==> src/rtl/lc3_pkg.sv <==
// Shared LC-3 definitions: destination-select encoding, condition-code layout
// and the queued writeback entry format.
package lc3_pkg;

    typedef enum logic [1:0] {
        DR_NONE = 2'd0,
        DR_IR   = 2'd1,
        DR_R7   = 2'd2
    } dr_sel_e;

    localparam int NZP_N = 2;
    localparam int NZP_Z = 1;
    localparam int NZP_P = 0;

    localparam logic [2:0] NZP_RESET = 3'b010;

    typedef struct packed {
        logic [15:0] data;
        logic [2:0]  dr;
        logic        ld;
        logic        set_cc;
    } wb_entry_t;

    // Exactly one flag is set for any 16-bit value.
    function automatic logic [2:0] calc_nzp(input logic [15:0] value);
        logic [2:0] flags;
        flags        = '0;
        flags[NZP_N] = value[15];
        flags[NZP_Z] = (value == 16'h0000);
        flags[NZP_P] = !value[15] && (value != 16'h0000);
        return flags;
    endfunction

endpackage

==> src/rtl/wb_fifo.sv <==
// Small circular queue of pending register writes; publishes per-slot valid,
// write-enable and destination so the parent can flag read hazards.
module wb_fifo
    import lc3_pkg::*;
#(
    parameter int DEPTH = 2,
    localparam int PW = (DEPTH > 2) ? 2 : 1,
    localparam int CW = $clog2(DEPTH + 1)
) (
    input  logic               clk,
    input  logic               reset,
    input  logic               push_i,
    input  logic               pop_i,
    input  logic               flush_i,
    input  wb_entry_t          wdata_i,
    output wb_entry_t          rdata_o,
    output logic [CW-1:0]      count_o,
    output logic [DEPTH-1:0]   valid_o,
    output logic [DEPTH-1:0]   ld_o,
    output logic [3*DEPTH-1:0] dest_o
);

    wb_entry_t        mem_q [DEPTH];
    wb_entry_t        mem_d [DEPTH];
    logic [DEPTH-1:0] valid_q, valid_d;
    logic [PW-1:0]    wr_ptr_q, wr_ptr_d;
    logic [PW-1:0]    rd_ptr_q, rd_ptr_d;
    logic [CW-1:0]    count_q, count_d;

    // Pointers wrap at DEPTH rather than at a power of two.
    function automatic logic [PW-1:0] ptr_inc(input logic [PW-1:0] ptr);
        return (ptr == PW'(DEPTH - 1)) ? '0 : ptr + 1'b1;
    endfunction

    always_comb begin
        mem_d    = mem_q;
        valid_d  = valid_q;
        wr_ptr_d = wr_ptr_q;
        rd_ptr_d = rd_ptr_q;
        count_d  = count_q;
        if (flush_i) begin
            valid_d  = '0;
            wr_ptr_d = '0;
            rd_ptr_d = '0;
            count_d  = '0;
        end else begin
            if (pop_i) begin
                valid_d[rd_ptr_q] = 1'b0;
                rd_ptr_d          = ptr_inc(rd_ptr_q);
            end
            if (push_i) begin
                mem_d[wr_ptr_q]   = wdata_i;
                valid_d[wr_ptr_q] = 1'b1;
                wr_ptr_d          = ptr_inc(wr_ptr_q);
            end
            case ({push_i, pop_i})
                2'b10:   count_d = count_q + 1'b1;
                2'b01:   count_d = count_q - 1'b1;
                default: count_d = count_q;
            endcase
        end
    end

    always_ff @(posedge clk or posedge reset) begin
        if (reset) begin
            for (int i = 0; i < DEPTH; i++) begin
                mem_q[i] <= '0;
            end
            valid_q  <= '0;
            wr_ptr_q <= '0;
            rd_ptr_q <= '0;
            count_q  <= '0;
        end else begin
            mem_q    <= mem_d;
            valid_q  <= valid_d;
            wr_ptr_q <= wr_ptr_d;
            rd_ptr_q <= rd_ptr_d;
            count_q  <= count_d;
        end
    end

    always_comb begin
        ld_o   = '0;
        dest_o = '0;
        for (int i = 0; i < DEPTH; i++) begin
            ld_o[i]         = mem_q[i].ld;
            dest_o[3*i +: 3] = mem_q[i].dr;
        end
    end

    assign rdata_o = mem_q[rd_ptr_q];
    assign count_o = count_q;
    assign valid_o = valid_q;

endmodule

==> src/rtl/reg_writeback_unit.sv <==
// Writeback path: queues datapath results, drains one per cycle into a
// registered register-file write port, and maintains NZP condition codes and BEN.
module reg_writeback_unit
    import lc3_pkg::*;
#(
    parameter int DEPTH = 2
) (
    input  logic        clk,
    input  logic        reset,
    input  logic        wb_valid,
    output logic        wb_ready,
    input  logic [15:0] wb_data,
    input  logic [15:0] wb_ir,
    input  logic [1:0]  wb_dr_sel,
    input  logic        wb_set_cc,
    input  logic        flush,
    output logic [15:0] data_in,
    output logic [2:0]  DR_reg,
    output logic        ld_reg,
    input  logic [2:0]  SR1_reg,
    input  logic [2:0]  SR2_reg,
    output logic        sr1_busy,
    output logic        sr2_busy,
    input  logic        ben_req,
    input  logic [2:0]  ir_nzp,
    output logic        ben,
    output logic [2:0]  nzp
);

    localparam int CW = $clog2(DEPTH + 1);
    localparam logic [CW-1:0] FULL_COUNT = CW'(DEPTH);

    wb_entry_t        push_entry;
    wb_entry_t        head_entry;
    logic [CW-1:0]    count;
    logic [DEPTH-1:0] entry_valid;
    logic [DEPTH-1:0] entry_ld;
    logic [3*DEPTH-1:0] entry_dest;
    logic             push;
    logic             pop;
    logic             unused_ir;

    logic        ld_q, ld_d;
    logic [2:0]  dr_q, dr_d;
    logic [15:0] data_q, data_d;
    logic [2:0]  nzp_q, nzp_d;
    logic        ben_q, ben_d;

    // The register file never stalls, so any queued entry drains every cycle;
    // flush overrides both directions.
    assign wb_ready = !reset && (count != FULL_COUNT);
    assign push     = wb_valid && wb_ready && !flush;
    assign pop      = (count != '0) && !flush;

    assign unused_ir = ^{wb_ir[15:12], wb_ir[8:0]};

    always_comb begin
        push_entry        = '0;
        push_entry.data   = wb_data;
        push_entry.set_cc = wb_set_cc;
        case (dr_sel_e'(wb_dr_sel))
            DR_IR: begin
                push_entry.dr = wb_ir[11:9];
                push_entry.ld = 1'b1;
            end
            DR_R7: begin
                push_entry.dr = 3'd7;
                push_entry.ld = 1'b1;
            end
            default: ;
        endcase
    end

    wb_fifo #(
        .DEPTH(DEPTH)
    ) u_fifo (
        .clk     (clk),
        .reset   (reset),
        .push_i  (push),
        .pop_i   (pop),
        .flush_i (flush),
        .wdata_i (push_entry),
        .rdata_o (head_entry),
        .count_o (count),
        .valid_o (entry_valid),
        .ld_o    (entry_ld),
        .dest_o  (entry_dest)
    );

    // BEN samples the condition codes as they stood before this edge.
    always_comb begin
        ld_d   = 1'b0;
        dr_d   = dr_q;
        data_d = data_q;
        nzp_d  = nzp_q;
        ben_d  = ben_q;
        if (pop) begin
            ld_d   = head_entry.ld;
            dr_d   = head_entry.dr;
            data_d = head_entry.data;
            if (head_entry.set_cc) begin
                nzp_d = calc_nzp(head_entry.data);
            end
        end
        if (ben_req && !flush) begin
            ben_d = |(ir_nzp & nzp_q);
        end
    end

    always_ff @(posedge clk or posedge reset) begin
        if (reset) begin
            ld_q   <= 1'b0;
            dr_q   <= 3'd0;
            data_q <= 16'h0000;
            nzp_q  <= NZP_RESET;
            ben_q  <= 1'b0;
        end else begin
            ld_q   <= ld_d;
            dr_q   <= dr_d;
            data_q <= data_d;
            nzp_q  <= nzp_d;
            ben_q  <= ben_d;
        end
    end

    always_comb begin
        sr1_busy = ld_q && (dr_q == SR1_reg);
        sr2_busy = ld_q && (dr_q == SR2_reg);
        for (int i = 0; i < DEPTH; i++) begin
            if (entry_valid[i] && entry_ld[i] && (entry_dest[3*i +: 3] == SR1_reg)) begin
                sr1_busy = 1'b1;
            end
            if (entry_valid[i] && entry_ld[i] && (entry_dest[3*i +: 3] == SR2_reg)) begin
                sr2_busy = 1'b1;
            end
        end
    end

    assign ld_reg  = ld_q;
    assign DR_reg  = dr_q;
    assign data_in = data_q;
    assign nzp     = nzp_q;
    assign ben     = ben_q;

endmodule

==> config.mk <==
export PLATFORM = asap7
export DESIGN_NAME = reg_writeback_unit
export DESIGN_NICKNAME = d
export VERILOG_FILES = /design/src/rtl/lc3_pkg.sv /design/src/rtl/wb_fifo.sv /design/src/rtl/reg_writeback_unit.sv
export SDC_FILE = /design/constraint.sdc
export NUM_CORES = 1
export LEC_CHECK = 0
export BUFFER_PORTS_ARGS = -buffer_cell BUFx2_ASAP7_75t_R
export CAP_MARGIN = 5
export CORE_UTILIZATION = 40
export CORNER = TC
export CTS_BUF_LIST = BUFx8_ASAP7_75t_R
export DETAILED_ROUTE_END_ITERATION = 16
export PLACE_DENSITY = 0.73
export SYNTH_ARGS = -nofsm -noshare
export SYNTH_HDL_FRONTEND = slang
export SYNTH_HIERARCHICAL = 1
export SYNTH_MINIMUM_KEEP_SIZE = 0
export SYNTH_SLANG_ARGS = --single-unit
==> constraint.sdc <==
# times in ps, capacitances in fF
create_clock -name clk -period 740 [get_ports clk]
set_clock_uncertainty 5 [all_clocks]
set_input_delay 37 -clock clk [delete_from_list [all_inputs] [get_ports clk]]
set_output_delay 37 -clock clk [all_outputs]
set_load 2 [all_outputs]
After elaboration in Yosys (flattened, before gate mapping)

Index checks and enable logic that the tools add are counted.

Reduce and logical (&&, ||, !) cells: 29
Bitwise logic cells: 7
Multiplexer cells: 28
Eq/ne operators: 11
$add $sub $neg: 4
$lt $le $gt $ge: 7

Operator list:

| kind                  | count |
|---|---|
| $mux W21              | 4 |
| $bwmux W42            | 1 |
| $demux W21 S1         | 1 |
| $eq A3 B3 Y1          | 6 |
| $logic_and A1 B1 Y1   | 17 |
| $logic_not A16 Y1     | 1 |
| $reduce_bool A16 Y1   | 1 |
| $mux W1               | 13 |
| $mux W2               | 5 |
| $pmux W4 S2           | 1 |
| $reduce_bool A2 Y1    | 3 |
| $eq A2 B1 Y1 const B  | 2 |
| $eq A2 B2 Y1 const B  | 2 |
| $ge A2 B2 Y1 const B  | 2 |
| $lt A1 B2 Y1 const B  | 2 |
| $not A1 Y2            | 2 |
| $pmux W2 S2           | 1 |
| $reduce_and A2 Y1     | 2 |
| $and A3 B3 Y3         | 1 |
| $logic_not A1 Y1      | 3 |
| $reduce_bool A3 Y1    | 1 |
| $reduce_or A3 Y1      | 1 |
| $add A1 B1 Y1 const B | 2 |
| $add A2 B1 Y2 const B | 1 |
| 9 further kinds       | 11 |

Logic and storage cells: 103
Flip-flop bits (word level): 72
Output and inout bits: 27
Input bits: 49

Depth between registers and ports, before layout

Gate-level depths: netlist of run 1.

Depth in word-level cells: 11
Gate-level depth with buffers: 10
Mapped depth without buffers: 8

Cells and area by module

Netlist of run 1, hierarchy kept.

Modules (own cells, without submodules):

| module             | cells an instance | seq. area each (um2) | instances | area each (um2) |
|---|---|---|---|---|
| wb_fifo            | 237               | 18.196               | 1         | 36.115 |
| reg_writeback_unit | 151               | 9.098                | 1         | 20.922 |

Worst setup path before layout of run 1

No wires, ideal clock.

Path kind: input to register
From: input reset
To: register u_fifo.mem_q, in the netlist u_fifo/ld_o[0]
Library setup time: 18.8 ps
Path buffers: 2
Cell stages on the path: 9
Data required time: 716.2 ps
Data arrival time: 327.3 ps
Path slack: 388.9 ps
Cell sequence: INVx1 -> OA21x2 -> AND3x1 -> INVx2 -> OR3x1 -> BUFx6f -> BUFx12f -> NAND2x1 -> OA21x2

Longest elaborated chain between the ends: 5

Ends and longest elaborated chain:

| item                               | RTL line                 | text |
|---|---|---|
| start, declared                    | reg_writeback_unit.sv:9  | `input logic reset,` |
| $logic_not A1 Y1 (no source line)  | -                        |  |
| $logic_and A1 B1 Y1                | reg_writeback_unit.sv:51 | `assign wb_ready = !reset && (count != FULL_COUNT);` |
| named net wb_ready                 | reg_writeback_unit.sv:11 | `output logic wb_ready,` |
| $logic_and A1 B1 Y1 (2 in series)  | reg_writeback_unit.sv:52 | `assign push = wb_valid && wb_ready && !flush;` |
| named net push                     | reg_writeback_unit.sv:39 | `logic push;` |
| $reduce_and A2 Y1 (no source line) | -                        |  |
| end signal, assigned               | wb_fifo.sv:74            | `mem_q <= mem_d;` |
| end, declared                      | wb_fifo.sv:23            | `wb_entry_t mem_q [DEPTH];` |

The timed path passes the listed nets, and every way through them passes these cells.
A chain may end at the register's enable or synchronous reset.

==> reports/qor.yml, run 1 <==
netlist_instances: 388
syn_avg_cell_area_um2: 0.147
holdPathStages: 2
fmax_mhz: 2310
path_buf_inv: 1
gp_congestion: 0.553
cts.sinks: 72
wl_m3_um: 488
drive_gt1_share_pct: 39.8
h-tree-depth: 3
regMostFlops: "u_fifo/mem_q"
r2r.worst_path.cells: 6
cts_tree: "built"
hold_buffers: 0
gr-usage-all-layers_pct: 6.74
holdCritPathClass: "input pin to register"
worstSetupEndpointType: "register"
area_delta_synth_final_pct: 16.0
ir_worst_vdd_uv: 2050
dpl-instance-area_um2: 64.2
initialDrtViolationCount: 46
critPathLaunchType: "register"
syn_area_um2: 57.0
core-area_um2: 138
fp.dieW_um: 13.9
r2r-start: "u_fifo/rd_ptr_q"
fin_crit_sh_pct: 58.4
regArea_um2: 27.3
cap_violations: 0
grt_max_degree: 49
cpMostUsedCell: "OR4x1"
path_cells: "INVx3, AOI21x1, OR4x1, OR4x1, OR4x1, OAI21x1"
cp-startpoint: "u_fifo/rd_ptr_q"
grt_pass1_vias: 3611
synth_seq_cells: 72
clk_pin_slew_ps: 16
detail-route-antenna-nets: 0
worst-path-max-fanout: 28
yosysSeqAreaShare_pct: 47.9
outcome: "finished, final reports clean"
grt_pass1_wl_um: 1690
yosysUniqueCellTypes: 27
numCtsBuffers: 9
final_cell_area_um2: 66.2
multiInputGateArea_um2: 24.4
drt-total-wl_um: 1020
fin_util_pct: 48.0
hp-start: "wb_data[9]"
gr-total-overflow: 0
initial_core_util_pct: 41.4
cp_slowest_cell: "DFFASRHQNx1"
power_density_nw_per_um2: 7410
place_hpwl_um: 736
setup_viol: 0
largest_register_ffs: 34
remaining_drc_errors: 0
m4WireLength_um: 102
final_cell_mix: "DFFASRHQNx1 (72), TIEHIx1 (72), OA21x2 (69), BUFx2 (62), NAND2x1 (49)"
yosysWarnings: 33
slowest_delay_ps: 145
slew_headroom_pct: 28.9
drtPass1Iterations: 4
clock_latency_ps: 53
rsz0062_at_grt: "no"
hold_ws_ps: 3.18
cts_buffer_depth: 2
dieArea_um2: 194
hold_viol: 0
ctsRootBufferMaster: "BUFx8"
port_buffers: 62
criticalPathCategory: "register to register"
io_pins: 76
viasPerCell: 6.24
timing.setup.tns_ps: 0
wl_m2_um: 386
die_h_um: 13.9
cts_resized: 0
finalMaxSlewViolations: 0
required_ps: 768
wire_per_inst_um: 1.72
tightest_slew_ps: 228
vias: 3704
worst-path-stages: 6
dp_slack_ps: 298
diodes: 0
postCtsSetupRepairBufs: 0
period_needed_ps: 432
p_leak_uw: 0.0464
setup_slack_ps: 308
rows: 43
finalNetCount: 553
crit_family: "flip-flops"
fillers: 722
timing.critical_path.arrival_ps: 461
cell type report:
type / instances / area share (%)
Multi-Input combinational cell: 238 / 36.9
Inverter: 47 / 3.19
Clock inverter: 6 / 0.661
Clock buffer: 9 / 2.38
Tap cell: 86 / 3.79
Sequential cell: 72 / 41.2
Tie cell: 72 / 4.76
Timing Repair Buffer: 64 / 7.09
metal layers:
layer | global-route usage, % | part of all wire [%] | vias to the layer above
M1 | - | - | 1407
M2 | 15.1 | 38 | 2052
M3 | 12.9 | 48 | 201
M4 | 2.28 | 10 | 42
M5 | 2.95 | 4.4 | 2
M6 | 0 | 0 | 0
M7 | 0 | 0 | -
kinds of logic after synthesis:
| kind of cell | count (synthesis) | share of synthesized area (%) |
|---|---|---|
| simple gates | 119 | 18.9 |
| buf+inv | 76 | 9.20 |
| flops | 72 | 47.9 |
| other cells | 2 | 0.153 |
| xor+xnor | 21 | 5.90 |
| compound gates | 98 | 18.0 |
Yosys cell counts (all sizes together):
cell type | count | area [um^2]
DFFASRHQN | 72 | 27.3
AO222 | 1 | 0.175
NOR2 | 3 | 0.262
OR2 | 3 | 0.262
TIEHI | 2 | 0.0875
NAND2 | 49 | 4.29
AOI21 | 19 | 2.22
AO21 | 7 | 0.612
AND2 | 23 | 2.07
XNOR2 | 15 | 2.41
AND3 | 3 | 0.262
OR3 | 25 | 2.19
OA21 | 69 | 7.04
AND4 | 3 | 0.306
OAI21 | 2 | 0.233
OR4 | 6 | 0.656
INV | 47 | 2.10
BUF | 29 | 3.15
XOR2 | 6 | 0.962
AND5 | 4 | 0.467
final timing paths:
check | endpoint | slack [ps]
setup / recovery | nzp[1] | 308
hold / removal | u_fifo/mem_q[35] | 3
setup reg to reg | nzp[1] | 308
hold reg to reg | nzp[1] | 52
max in group asynchronous | nzp[1] | 606
min in group asynchronous | u_fifo/mem_q[31] | 24
metrics by stage:
stage | cells | power [uW]
final | 594 | 490
after global routing | 594 | 507
after CTS | 594 | 492
after detailed placement | 579 | 407
after global placement | 579 | 403
after floorplan | 458 | 377
power breakdown:
group	internal, uW	switching (uW)	total, uW
Clock	44.3	41.7	86.0
Combinational	113	98.3	211
Sequential	164	28.8	193
Total	321	169	490
worst reg2reg max path: cells and delay by family, from the launching register on:
kind / cells / stage delay, ps
buffers and inverters: 1 / 89
AO/OA/AOI/OAI: 2 / 47
AND/OR/NAND/NOR: 3 / 128
flip-flops: 1 / 145
(Power assumes the default switching activity.)
==> run 2, diff against run 1 <==
==> constraint.sdc (replaced) <==
# times in ps, capacitances in fF
create_clock -name clk -period 430 [get_ports clk]
set_clock_uncertainty 5 [all_clocks]
set_input_delay 21.5 -clock clk [delete_from_list [all_inputs] [get_ports clk]]
set_output_delay 21.5 -clock clk [all_outputs]
set_load 2 [all_outputs]
==> run 2 against run 1 <==
Die area unchanged. Register-to-register slack got worse by 240 ps. Largest cell class unchanged. Cell area increased by 2.8%. Total power increased by 76%. Final cell count increased by 3.7%. Clock-buffer cell count increased by 2. Sequential share of layout area decreased by 1.1 points.
==> reports/qor.yml, run 2 (synthesis gave the netlist of run 1 again) <==
p_leak_uw: 0.0484
slowest_delay_ps: 61
final_cells: 616
fmax_mhz: 2730
place_hpwl_um: 757
diodes: 0
layout_commonest_cell: "BUFx2"
wl_m3_um: 491
core-area_um2: 138
viasPerCell: 6.14
dp_cells: 582
period_needed_ps: 367
path_cells: "INVx1, OA21x2, AND3x1, INVx2, OR3x1, BUFx3, NAND2x1, OA21x2"
clock_latency_ps: 53
comb_power_share_pct: 43.7
area_delta_synth_final_pct: 19.3
cpMostUsedCell: "OA21x2"
initial_core_util_pct: 41.4
required_ps: 459
seqPwrFrac_pct: 37.4
outcome: "finished, final reports clean"
fillers: 726
fp.dieW_um: 13.9
wl_m2_um: 425
hold_ws_ps: 1.87
setup_slack_ps: 63.5
final_cell_mix: "BUFx2 (80), DFFASRHQNx1 (72), TIEHIx1 (72), OA21x2 (69), NAND2x1 (49)"
port_buffers: 62
fin_crit_sh_pct: 85.2
crit_family: "simple AND/OR/NAND/NOR gates"
finalNetCount: 574
cts.sinks: 72
grt_pass1_wl_um: 1740
grt_pass1_vias: 3680
worst-path-max-fanout: 42
dieArea_um2: 194
ctsRootBufferMaster: "BUFx8"
power.switching_uw: 293
wire_per_inst_um: 1.71
switching_share_pct: 33.9
clockPowerShare_pct: 18.9
numCtsBuffers: 9
grt_max_degree: 49
drive_gt1_share_pct: 42.3
critPathLaunchType: "register"
hold_viol: 0
setup_viol: 0
timing.critical_path.arrival_ps: 396
detail-route-antenna-nets: 0
postCtsSetupRepairBufs: 0
cts_buffer_depth: 2
clk_pin_slew_ps: 15
io_pins: 76
gr-total-overflow: 0
h-tree-depth: 3
p_int_uw: 570
cap_violations: 0
power_density_nw_per_um2: 12700
rsz0062_at_grt: "no"
cts_tree: "built"
rows: 43
tightest_slew_ps: 216
gp_congestion: 0.548
initialDrtViolationCount: 75
m4WireLength_um: 80
fin_util_pct: 49.3
slew_headroom_pct: 32.4
ir_worst_vdd_uv: 4060
cp_slowest_cell: "DFFASRHQNx1"
dp_slack_ps: 74.1
gr-usage-all-layers_pct: 6.95
drt-total-wl_um: 1050
criticalPathCategory: "register to register"
finalMaxSlewViolations: 0
die_h_um: 13.9
timing.setup.tns_ps: 0
hold_buffers: 18
largest_register_ffs: 34
path_buf_inv: 3
drtPass1Iterations: 3
worstSetupEndpointType: "register"
regMostFlops: "u_fifo/mem_q"
remaining_drc_errors: 0
cts_resized: 0
vias: 3782
holdCritPathClass: "input pin to register"
[run 2: cell types whose count changed in the layout (fill, tap and decap cells not counted)]
cell / before / now
INVx3: 4 / 2
BUFx3: 2 / 5
BUFx2: 62 / 80
BUFx8: 9 / 11
INVx4: 0 / 2
INVx5: 1 / 0
[run 2: final timing paths]
| path | slack [ps] | end | cells after the start | startpoint |
|---|---|---|---|---|
| worst min register to register | 55 | nzp[1] | 1 | nzp[1] |
| max in group asynchronous | 361 | u_fifo/mem_q[38] | 2 | reset |
| min in group asynchronous | 2 | data_in[4] | 3 | reset |
| worst max register to register | 63 | u_fifo/mem_q[27] | 8 | u_fifo/count_o[0] |
| worst max-delay path | 63 | u_fifo/mem_q[27] | 8 | u_fifo/count_o[0] |
| worst min-delay path | 2 | ld_reg | 3 | flush |
[run 2: per-layer routing]
metal  up-vias  track usage, %  share of wire (%)
M1        1450               -                  -
M5           0            3.32                5.0
M6           0               0                  0
M3         188            12.7                 47
M2        2101            16.7                 40
M4          43            1.64                7.6
M7           -               0                  0
[run 2: power groups by stage]
stage               combinational (uW)  sequential, uW  clock (uW)
floorplan                          327             322           0
global placement                   370             326           0
detailed placement                 375             327           0
CTS                                379             323         165
global route                       397             327         171
finish                             377             323         163
[run 2: final cells by class]
| class | instances | area, um^2 | area share, % |
|---|---|---|---|
| sequential | 72 | 27.3 | 40.1 |
| multi-input combinational | 238 | 24.4 | 35.9 |
| timing repair buffer | 85 | 6.27 | 9.22 |
| tie | 72 | 3.15 | 4.63 |
| tap | 86 | 2.51 | 3.69 |
| inverter | 47 | 2.11 | 3.11 |
| clock buffer | 11 | 1.92 | 2.83 |
| clock inverter | 5 | 0.365 | 0.536 |
[run 2: metrics by stage]
stage,total power (uW),instance area [um^2]
after floorplan,648,60.1
after global placement,697,64.4
after detailed placement,702,64.4
after CTS,867,68.0
after global routing,895,68.0
final,863,68.0
[run 2: worst reg2reg max path: cells and delay by family, from the launching register on]
kind,cells,stage delay [ps]
AOI/OAI and AO/OA,2,57
DFF,1,61
and+or+nand+nor,3,129
buffers and inverters,3,97
==> run 3, diff against run 2 <==
--- a/config.mk
+++ b/config.mk
@@ -5,13 +5,14 @@
 export SDC_FILE = /design/constraint.sdc
 export NUM_CORES = 1
 export LEC_CHECK = 0
+export ABC_AREA = 1
 export BUFFER_PORTS_ARGS = -buffer_cell BUFx2_ASAP7_75t_R
 export CAP_MARGIN = 5
 export CORE_UTILIZATION = 40
 export CORNER = TC
 export CTS_BUF_LIST = BUFx8_ASAP7_75t_R
 export DETAILED_ROUTE_END_ITERATION = 16
-export PLACE_DENSITY = 0.73
+export PLACE_DENSITY = 0.72
 export SYNTH_ARGS = -nofsm -noshare
 export SYNTH_HDL_FRONTEND = slang
 export SYNTH_HIERARCHICAL = 1
==> run 3 against run 2 <==
Worst setup slack better by 19 ps. Register-to-register slack improved by 19 ps. Die area increased by 5.5%. Flip-flop and latch count stayed put. Clock-buffer cell count fell by 1. Non-clock buffer count is the same. Global-route usage down 0.61 points. Total power is 0.71% higher. Routed wire length decreased by 3.9%. Critical path depth shrank 1. Clock power decreased by 7%. Sequential share of layout area fell by 2.0 points. Largest cell class is now multi-input combinational cells.
==> reports/qor.yml, run 3 <==
fp.dieW_um: 14.3
cp-endpoint: "nzp[0]"
synth_seq_cells: 72
drive_gt1_share_pct: 27.2
cts.sinks: 72
cap_violations: 0
synth_flop_cell: "DFFASRHQNx1"
gr-usage-all-layers_pct: 6.34
dieArea_um2: 205
rows: 45
setup_viol: 0
period_needed_ps: 347
postCtsSetupRepairBufs: 0
cts_tree: "built"
gr-total-overflow: 0
yosysWarnings: 33
initialDrtViolationCount: 48
grt_max_degree: 49
yosysUniqueCellTypes: 26
ys_async_sr_fraction_pct: 100
netlist_instances: 424
tightest_slew_ps: 218
worstSetupEndpointType: "register"
wire_per_inst_um: 1.53
ctsRootBufferMaster: "BUFx8"
place_hpwl_um: 774
syn_avg_cell_area_um2: 0.143
syn_area_um2: 60.7
final_cell_mix: "BUFx2 (79), DFFASRHQNx1 (72), TIEHIx1 (72), NAND2x1 (58)"
vias: 3791
synth_top_area_cell: "DFFASRHQNx1"
cp-startpoint: "u_fifo/rd_ptr_q"
detail-route-antenna-nets: 0
criticalPathCategory: "register to register"
m4WireLength_um: 60
finalNetCount: 613
outcome: "finished, final reports clean"
dp_slack_ps: 82.3
worst-path-max-fanout: 18
io_pins: 76
diodes: 0
clk_pin_slew_ps: 15
rsz0062_at_grt: "no"
h-tree-depth: 3
r2r-end: "nzp[0]"
die_h_um: 14.3
wl_m2_um: 416
numCtsBuffers: 9
synthTopCellsByArea: "DFFASRHQNx1 (45%), OAI21x1 (8.8%), NAND2x1 (8.4%), NOR2x1 (7.6%), AOI21x1 (4.8%)"
gp_congestion: 0.551
wl_m3_um: 489
grt_pass1_wl_um: 1700
hold_viol: 0
setup_slack_ps: 82.9
clock_latency_ps: 52
largest_register_ffs: 34
timing.critical_path.arrival_ps: 377
synth_top_area_share_pct: 45.0
port_buffers: 62
holdCritPathClass: "input pin to async pin"
fin_crit_sh_pct: 80.7
regMostFlops: "u_fifo/mem_q"
synthTopCellsByCount: "DFFASRHQNx1 (72), NAND2x1 (58), NOR2x1 (53), INVx1 (51), OAI21x1 (46)"
highest_layer: "M5"
power_density_nw_per_um2: 12100
cts_resized: 0
remaining_drc_errors: 0
yosysMostFrequentCell: "DFFASRHQNx1"
cts_buffer_depth: 2
ir_worst_vdd_uv: 2530
p_leak_uw: 0.0468
core-area_um2: 149
hold_buffers: 17
grt_pass1_vias: 3662
slew_headroom_pct: 31.7
drt-total-wl_um: 1010
viasPerCell: 5.75
slowest_delay_ps: 106
required_ps: 459
timing.setup.tns_ps: 0
path_cells: "INVx2, AOI21x1, INVx1, NOR2x1, NAND2x1, INVx1, AOI21x1"
finalMaxSlewViolations: 0
yosysSeqAreaShare_pct: 45.0
r2r-start: "u_fifo/rd_ptr_q"
initial_core_util_pct: 40.7
critPathLaunchType: "register"
r2r.worst_path.cells: 7
fmax_mhz: 2880
area_delta_synth_final_pct: 18.1
cp_slowest_cell: "DFFASRHQNx1"
layout_commonest_cell: "BUFx2"
rrSetupSlack_ps: 83
drtPass1Iterations: 4
==> run 3: changes by cell type in the layout (fill, tap and decap cells not counted), sizes merged, moves of 6 or more <==
cell   previous run  this run
INV              52        60
XNOR2            15         5
OAI21             2        46
OR4               6         0
OR3              25         0
AOI21            19        25
OA21             69         4
AO21              7        31
NAND2            49        61
NOR2              3        53
==> run 3: logic make-up (layout without fill, tap and decap cells) <==
| family | count (synthesis) | count (layout) | share of synthesized area [%] |
|---|---|---|---|
| XOR/XNOR | 15 | 15 | 3.96 |
| buffers and inverters | 80 | 155 | 9.42 |
| other | 2 | 72 | 0.144 |
| AO/OA/AOI/OAI | 107 | 107 | 19.1 |
| AND/OR/NAND/NOR | 148 | 148 | 22.4 |
| flip-flops | 72 | 72 | 45.0 |
==> run 3: per-stage QoR <==
step	power (uW)	hold slack [ps]	cell area (um^2)	util, %	cells
2_1_floorplan	659	20.7	63.7	-	494
3_3_place_gp	716	44.3	68.3	45.9	626
3_5_place_dp	723	44.8	68.3	45.9	626
4_1_cts	875	3.35	71.6	48.1	659
5_1_grt	905	2.33	71.6	48.1	659
6_report	869	3.09	71.6	48.1	659
==> run 3: worst min-delay path by stage <==
stage / slack [ps] / cells past startpoint / end
after floorplan: 21 / 2 / u_fifo/mem_q[10]
after global placement: 44 / 3 / u_fifo/mem_q[12]
after detailed placement: 45 / 3 / u_fifo/mem_q[9]
after CTS: 3 / 4 / u_fifo/mem_q[10]
after global routing: 2 / 4 / u_fifo/mem_q[17]
final: 3 / 3 / data_in[6]
==> run 3: power breakdown <==
part	internal (uW)	switching, uW	total, uW
Combinational	170	182	352
Clock	82.3	69.4	152
Sequential	297	68.3	365
Total	549	320	869
==> run 3: cell type report <==
type | instances | area (um^2)
Sequential cell | 72 | 27.3
Timing Repair Buffer | 85 | 6.46
Clock inverter | 6 | 0.335
Fill cell | 780 | 77.3
Tap cell | 90 | 2.62
Inverter | 54 | 2.45
Multi-Input combinational cell | 270 | 27.6
Tie cell | 72 | 3.15
Clock buffer | 10 | 1.75
==> run 3: layer usage <==
metal | GRT usage, % | up-vias
M1 | - | 1518
M2 | 14.8 | 2076
M3 | 12.1 | 154
M4 | 1.45 | 43
M5 | 2.77 | 0
M6 | 0 | 0
M7 | 0 | -
==> run 3: critical path, delay by kind of cell (launching register included) <==
family	cells	cell delay (ps)
and+or+nand+nor	2	45
buffers and inverters	3	119
DFF	1	106
AOI/OAI and AO/OA	2	51
